$ cat src/rtl/syn_but_wing_pm.sv
// Radix-2 FFT/IFFT butterfly: data_0 = a + b*w, data_1 = a - b*w, serialised on one port.
// Pipelined complex multiply, optional per-sample twiddle conjugate, divide-by-2 scaling and saturation.
module syn_but_wing_pm #(
  parameter int P_SAMPLE_W = 16,
  parameter int P_TWDL_W   = 10,
  parameter int P_MUL_LAT  = 3
) (
  input  logic                  clk_ir,
  input  logic                  rst_sync,
  input  logic                  sample_rdy,
  output logic                  in_ready,
  input  logic [P_SAMPLE_W-1:0] sample_a_re,
  input  logic [P_SAMPLE_W-1:0] sample_a_im,
  input  logic [P_SAMPLE_W-1:0] sample_b_re,
  input  logic [P_SAMPLE_W-1:0] sample_b_im,
  input  logic [P_TWDL_W-1:0]   twdl_re,
  input  logic [P_TWDL_W-1:0]   twdl_im,
  input  logic                  cfg_ifft,
  input  logic                  cfg_scale,
  output logic [P_SAMPLE_W-1:0] res_re,
  output logic [P_SAMPLE_W-1:0] res_im,
  output logic                  res_rdy,
  output logic                  res_idx,
  output logic                  res_sat,
  output logic                  in_ovrflw
);

  localparam int MW = P_SAMPLE_W + P_TWDL_W;
  localparam int PW = MW + 1;
  localparam int NW = P_SAMPLE_W + 1;
  localparam int SW = P_SAMPLE_W + 2;
  localparam int SH = P_TWDL_W - 2;

  function automatic logic signed [P_TWDL_W-1:0] neg_sat_tw(input logic signed [P_TWDL_W-1:0] x);
    logic signed [P_TWDL_W-1:0] min_v;
    min_v = {1'b1, {(P_TWDL_W-1){1'b0}}};
    if (x == min_v) neg_sat_tw = ~min_v;
    else            neg_sat_tw = -x;
  endfunction

  function automatic logic signed [SW-1:0] sum_scale(input logic signed [P_SAMPLE_W-1:0] a,
                                                     input logic signed [SW-1:0] n,
                                                     input logic scl);
    logic signed [SW-1:0] s;
    s = {{2{a[P_SAMPLE_W-1]}}, a} + n;
    sum_scale = scl ? (s >>> 1) : s;
  endfunction

  // Returns {clipped, value}; in range only when the top three bits agree.
  function automatic logic [P_SAMPLE_W:0] sat_s(input logic signed [SW-1:0] s);
    logic [2:0] top;
    top = s[SW-1:P_SAMPLE_W-1];
    if (top == 3'b000 || top == 3'b111) sat_s = {1'b0, s[P_SAMPLE_W-1:0]};
    else if (!s[SW-1])                  sat_s = {2'b10, {(P_SAMPLE_W-1){1'b1}}};
    else                                sat_s = {2'b11, {(P_SAMPLE_W-1){1'b0}}};
  endfunction

  logic                         accept;
  logic signed [P_SAMPLE_W-1:0] b_re_s, b_im_s;
  logic signed [P_TWDL_W-1:0]   w_re_s, w_im_s;
  logic signed [MW-1:0]         rr, ii, ri, ir;
  logic signed [PW-1:0]         prod_re_c, prod_im_c;

  assign accept = sample_rdy & in_ready;
  assign b_re_s = sample_b_re;
  assign b_im_s = sample_b_im;
  assign w_re_s = twdl_re;
  assign w_im_s = cfg_ifft ? neg_sat_tw(twdl_im) : twdl_im;
  assign rr = b_re_s * w_re_s;
  assign ii = b_im_s * w_im_s;
  assign ri = b_re_s * w_im_s;
  assign ir = b_im_s * w_re_s;
  assign prod_re_c = {rr[MW-1], rr} - {ii[MW-1], ii};
  assign prod_im_c = {ri[MW-1], ri} + {ir[MW-1], ir};

  // Stage p0: multiplier pipeline with a-sample and scale delay line
  logic signed [PW-1:0]         p_re_p0 [P_MUL_LAT];
  logic signed [PW-1:0]         p_im_p0 [P_MUL_LAT];
  logic signed [P_SAMPLE_W-1:0] a_re_p0 [P_MUL_LAT];
  logic signed [P_SAMPLE_W-1:0] a_im_p0 [P_MUL_LAT];
  logic                         scl_p0  [P_MUL_LAT];
  logic [P_MUL_LAT-1:0]         vld_p0;

  always_ff @(posedge clk_ir) begin
    p_re_p0[0] <= prod_re_c;
    p_im_p0[0] <= prod_im_c;
    a_re_p0[0] <= sample_a_re;
    a_im_p0[0] <= sample_a_im;
    scl_p0[0]  <= cfg_scale;
    for (int i = 1; i < P_MUL_LAT; i++) begin
      p_re_p0[i] <= p_re_p0[i-1];
      p_im_p0[i] <= p_im_p0[i-1];
      a_re_p0[i] <= a_re_p0[i-1];
      a_im_p0[i] <= a_im_p0[i-1];
      scl_p0[i]  <= scl_p0[i-1];
    end
  end

  // Stage p1: normalise; held until the next sample so data_1 can reuse -n
  logic signed [PW-1:0]         sh_re, sh_im;
  logic signed [SW-1:0]         nx_re, nx_im;
  logic signed [SW-1:0]         n_re_p1, n_im_p1, nn_re_p1, nn_im_p1;
  logic signed [P_SAMPLE_W-1:0] a_re_p1, a_im_p1;
  logic                         scl_p1;
  logic                         vld_p1, vld_p2;

  assign sh_re = p_re_p0[P_MUL_LAT-1] >>> SH;
  assign sh_im = p_im_p0[P_MUL_LAT-1] >>> SH;
  assign nx_re = {sh_re[NW-1], sh_re[NW-1:0]};
  assign nx_im = {sh_im[NW-1], sh_im[NW-1:0]};

  always_ff @(posedge clk_ir) begin
    if (vld_p0[P_MUL_LAT-1]) begin
      n_re_p1  <= nx_re;
      n_im_p1  <= nx_im;
      nn_re_p1 <= -nx_re;
      nn_im_p1 <= -nx_im;
      a_re_p1  <= a_re_p0[P_MUL_LAT-1];
      a_im_p1  <= a_im_p0[P_MUL_LAT-1];
      scl_p1   <= scl_p0[P_MUL_LAT-1];
    end
  end

  always_ff @(posedge clk_ir) begin
    if (rst_sync) begin
      in_ready  <= 1'b1;
      in_ovrflw <= 1'b0;
      vld_p0    <= '0;
      vld_p1    <= 1'b0;
      vld_p2    <= 1'b0;
    end else begin
      in_ready  <= ~accept;
      in_ovrflw <= sample_rdy & ~in_ready;
      vld_p0[0] <= accept;
      for (int i = 1; i < P_MUL_LAT; i++) vld_p0[i] <= vld_p0[i-1];
      vld_p1    <= vld_p0[P_MUL_LAT-1];
      vld_p2    <= vld_p1;
    end
  end

  // Stage p2: sum, scale, saturate; data_0 when vld_p1, data_1 one cycle later
  logic signed [SW-1:0] sel_re, sel_im;
  logic [P_SAMPLE_W:0]  sat_re_c, sat_im_c;
  logic                 out_vld;

  assign out_vld  = vld_p1 | vld_p2;
  assign sel_re   = vld_p1 ? n_re_p1 : nn_re_p1;
  assign sel_im   = vld_p1 ? n_im_p1 : nn_im_p1;
  assign sat_re_c = sat_s(sum_scale(a_re_p1, sel_re, scl_p1));
  assign sat_im_c = sat_s(sum_scale(a_im_p1, sel_im, scl_p1));

  always_ff @(posedge clk_ir) begin
    if (rst_sync) begin
      res_re  <= '0;
      res_im  <= '0;
      res_rdy <= 1'b0;
      res_idx <= 1'b0;
      res_sat <= 1'b0;
    end else begin
      res_rdy <= out_vld;
      res_idx <= vld_p2;
      res_sat <= out_vld & (sat_re_c[P_SAMPLE_W] | sat_im_c[P_SAMPLE_W]);
      if (out_vld) begin
        res_re <= sat_re_c[P_SAMPLE_W-1:0];
        res_im <= sat_im_c[P_SAMPLE_W-1:0];
      end
    end
  end

endmodule
$ cat config.mk
export PLATFORM = asap7
export DESIGN_NAME = syn_but_wing_pm
export DESIGN_NICKNAME = d
export VERILOG_FILES = /design/src/rtl/syn_but_wing_pm.sv
export SDC_FILE = /design/constraint.sdc
export NUM_CORES = 2
export LEC_CHECK = 0
export ABC_AREA = 1
export CELL_PAD_IN_SITES_DETAIL_PLACEMENT = 0
export CELL_PAD_IN_SITES_GLOBAL_PLACEMENT = 2
export CORE_MARGIN = 1
export CORE_UTILIZATION = 45
export CORNER = BC
export DETAILED_ROUTE_END_ITERATION = 10
export DONT_BUFFER_PORTS = 1
export PLACE_DENSITY_LB_ADDON = 0.1
export SLEW_MARGIN = 20
export SYNTH_ARGS = -nofsm -noshare
export SYNTH_HDL_FRONTEND = slang
export SYNTH_SLANG_ARGS = --single-unit
export TNS_END_PERCENT = 30
$ cat constraint.sdc
# times in ps, capacitances in fF
create_clock -name clk_ir -period 1760 [get_ports clk_ir]
set_input_delay 176 -clock clk_ir [delete_from_list [all_inputs] [get_ports clk_ir]]
set_output_delay 176 -clock clk_ir [all_outputs]
set_load 10 [all_outputs]
==> impl_summary.txt <==
----------------------------------------------------
[Clock network]
  CTS tree ... built
  Level count of the clock H-tree ... 1
  Post-cts repair resize count ... 0
  Num Clock Sinks ... ~340
  CTS Buf Count ... 18
  Root Buffer Master ... BUFx8_ASAP7_75t_R
  Buffers from clock root to sink, at most ... 3
  Worst skew pair latency ... 70 ps
  Clock edge transition at the registers on the reported setup and hold paths ... approximately 15 ps
  Postcts setup bufs ... 0
  Hold buffers post-CTS ... 0

[Worst setup path]
  Kind of start point of the critical path ... input port
  Delay of the slowest cell on the worst path ... between 60 and 70 ps
  Worst-path fanout max ... between 50 and 60
  Required time of the critical path ... approximately 1800 ps
  Register-to-register setup slack ... ~980 ps
  Cell repeated most along the worst path ... FAx1_ASAP7_75t_R
  Crit path buffers/inverters ... 6
  Slowest cell on the critical path ... NAND2x1_ASAP7_75t_R
  Element type at the critical path end ... flip-flop
  Arrival time of the worst setup path ... between 900 and 1000 ps
  Path type of the worst setup path ... input port to flip-flop
  Cell type group with the largest total delay on the critical path ... adder cells

[Synth]
  Share of synthesized registers carrying an async set or reset ... 0
  Number of instances in the synthesized netlist ... ~4400
  Synthesized Nets ... 5051
  Library cell occupying the most area in the post-synthesis netlist ... FAx1_ASAP7_75t_R
  Most used DFF post-synth ... DFFHQNx1_ASAP7_75t_R
  Post-synthesis instance area ... roughly 500 um^2
  Most frequently used cell type in the post-synthesis netlist ... INVx1_ASAP7_75t_R
  Synth cell count leaders ... INVx1_ASAP7_75t_R, FAx1_ASAP7_75t_R, AND2x2_ASAP7_75t_R
  Number of warning messages in the yosys log ... 3
  Synth top area cells ... FAx1_ASAP7_75t_R, DFFHQNx1_ASAP7_75t_R, INVx1_ASAP7_75t_R
  Share of Yosys cell area claimed by the top area cell type ... 0.248
  Mean cell area of the mapped netlist ... ~0.11 um^2
  Part of the Yosys area used for sequential elements ... 0.202
  Flop and latch count out of synthesis ... around 340
  Distinct cell type count after synthesis ... 42

[STA]
  Final Setup Violations ... 0
  Sum Neg Setup Slack ... 0 ps
  Fraction of the cycle the final worst path needs ... 0.518
  Worst Tran Pin Value ... roughly 230 ps
  Least setup slack across all paths after layout ... approximately 850 ps
  Min Tclk post-route ... between 900 and 1000 ps
  Maximum clock frequency ... between 1000 and 1500 MHz
  Setup repair after global routing missed its margin ... no
  Clock skew after layout ... slightly below 8 ps
  Worst-case headroom to the max-slew limit ... 0.291
  Final-report max-slew violation count ... 0
  Number of endpoints with negative hold slack in the final report ... 0

[Place]
  Placed wire-length estimate after detailed placement ... between 8000 and 9000 um
  Setup slack after placement ... between 700 and 800 ps
  Routability congestion estimate ... between 0.5 and 0.6
  Port Buffer Count ... 0

[Routing]
  Overall via count from detail_route ... ~30000
  Routed WL ... roughly 11000 um
  Detailed-route wire length per cell ... ~2.4 um
  Iteration count of the initial detailed-routing pass ... 4
  Violation count after the first detailed-routing iteration ... just under 800
  Number of DRC violations after detailed routing ... 0
  Via density per instance ... about 6.6
  Count of nets left with antenna violations after detail routing ... 0

[Global route]
  Overall Global Routing Usage ... 0.106
  Global-route wire length before repair ... about 16000 um
  Largest net degree at the start of global routing ... 63
  Global route overflow ... 0
  Vias in the first global route ... around 30000

[Floorplan]
  Boundary pin count ... around 130
  Overall die area ... between 1000 and 1500 um^2
  # rows ... between 100 and 150
  Core Area ... 1090 um^2
  Width of the die ... between 30 and 40 um
  Vertical die dimension ... roughly 35 um
  Starting Density ... 0.454

[Run status]
  Result of the run ... complete, no violations

[Cells and area]
  Proportion of layout cells with a drive suffix above 1 ... 0.208
  Synth-to-layout area growth ... 1.03%
  Ant diodes ... 0
  NumNets Final ... around 4900
  Core Util, Final ... 0.458

[Flow run]
  Max cap viols ... 0

[Worst hold path]
  Hold/Removal Path Class ... flip-flop to flip-flop

----------------------------------------------------
[path summary, 6_finish.rpt]
path,startpoint,depth (start not counted),end
worst min-delay path,a_re_p0[1][15],1,a_re_p0[2][15]
worst max-delay path,twdl_im[4],28,p_re_p0[0][23]
worst min register to register,a_re_p0[1][15],1,a_re_p0[2][15]
worst max register to register,vld_p1,28,res_im[7]
[flip-flops by register name, indices dropped and copies added (netlist names), 3 cells and up]
signal,count
res_im,16
nn_im_p1,17
p_re_p0,51
a_re_p1,16
p_im_p0,51
nn_re_p1,17
a_im_p1,16
scl_p0,3
n_re_p1,17
a_im_p0,48
n_im_p1,17
res_re,16
vld_p0,3
a_re_p0,48
[per-layer routing]
layer	global-route usage	routed length, um	vias to the layer above
M1	-	-	10900
M2	0.257	4360	17700
M3	0.229	5440	1074
M4	0.0131	641	88
M5	0.0132	180	6
M6	0	8	4
M7	0.00189	22	-
[worst register-to-register path, delay by kind of cell, from the launching register on]
family          cells  stage delay, ps
compound gates     10             188
xor+xnor            1              26
fa+ha+maj           9             251
buf+inv             6             219
flops               1              36
simple gates        2              44
[stage by stage]
step / hold slack (ps) / area [um^2] / cells
after global placement: 28.2 / 493 / 4502
after floorplan: 28.2 / 496 / 4359
after global routing: 24.9 / 501 / 4532
final: 24.4 / 501 / 4532
after detailed placement: 28.4 / 493 / 4502
after CTS: 25.2 / 501 / 4532
[cell usage in the layout, fill, tap and decap left out, drive strengths merged]
master and instances:
INV 1300, FA 603, AND2 461, DFFHQN 344
NOR2 344, AO21 270, XOR2 217, NAND2 213
AOI21 88, XNOR2 68, AND3 59, OA21 56
OAI21 36, BUF 32, AOI221 19, AO22 18
OR4 13, OR2 10, AO32 10, MAJ 10
OAI22 10, NAND3 9, AO221 9, AOI22 7
OA211 6, AND4 3, OA22 3, NOR3 2
CKINVDC 2, OR3 1, OR5 1, AOI211 1
AND5 1
[logic make-up after synthesis]
family                   after synthesis  share of synthesized area
AO/OA/AOI/OAI                        533                      0.114
XOR/XNOR                             285                     0.0924
adder cells (fa/ha/maj)              613                      0.251
buffers and inverters               1467                      0.140
flip-flops                           344                      0.202
AND/OR/NAND/NOR                     1117                      0.201
[area by class of cell]
type | count | area, um^2
Multi-Input combinational cell | 2548 | 326
Tap cell | 306 | 8.92
Inverter | 1296 | 56.8
Fill cell | 6203 | 592
Timing Repair Buffer | 8 | 0.700
Sequential cell | 344 | 100
Clock inverter | 6 | 1.04
Clock buffer | 24 | 6.95
Power is left out: the tool's default activity adds up to more than one toggle a clock period on the data nets, which glitch-free logic cannot reach.
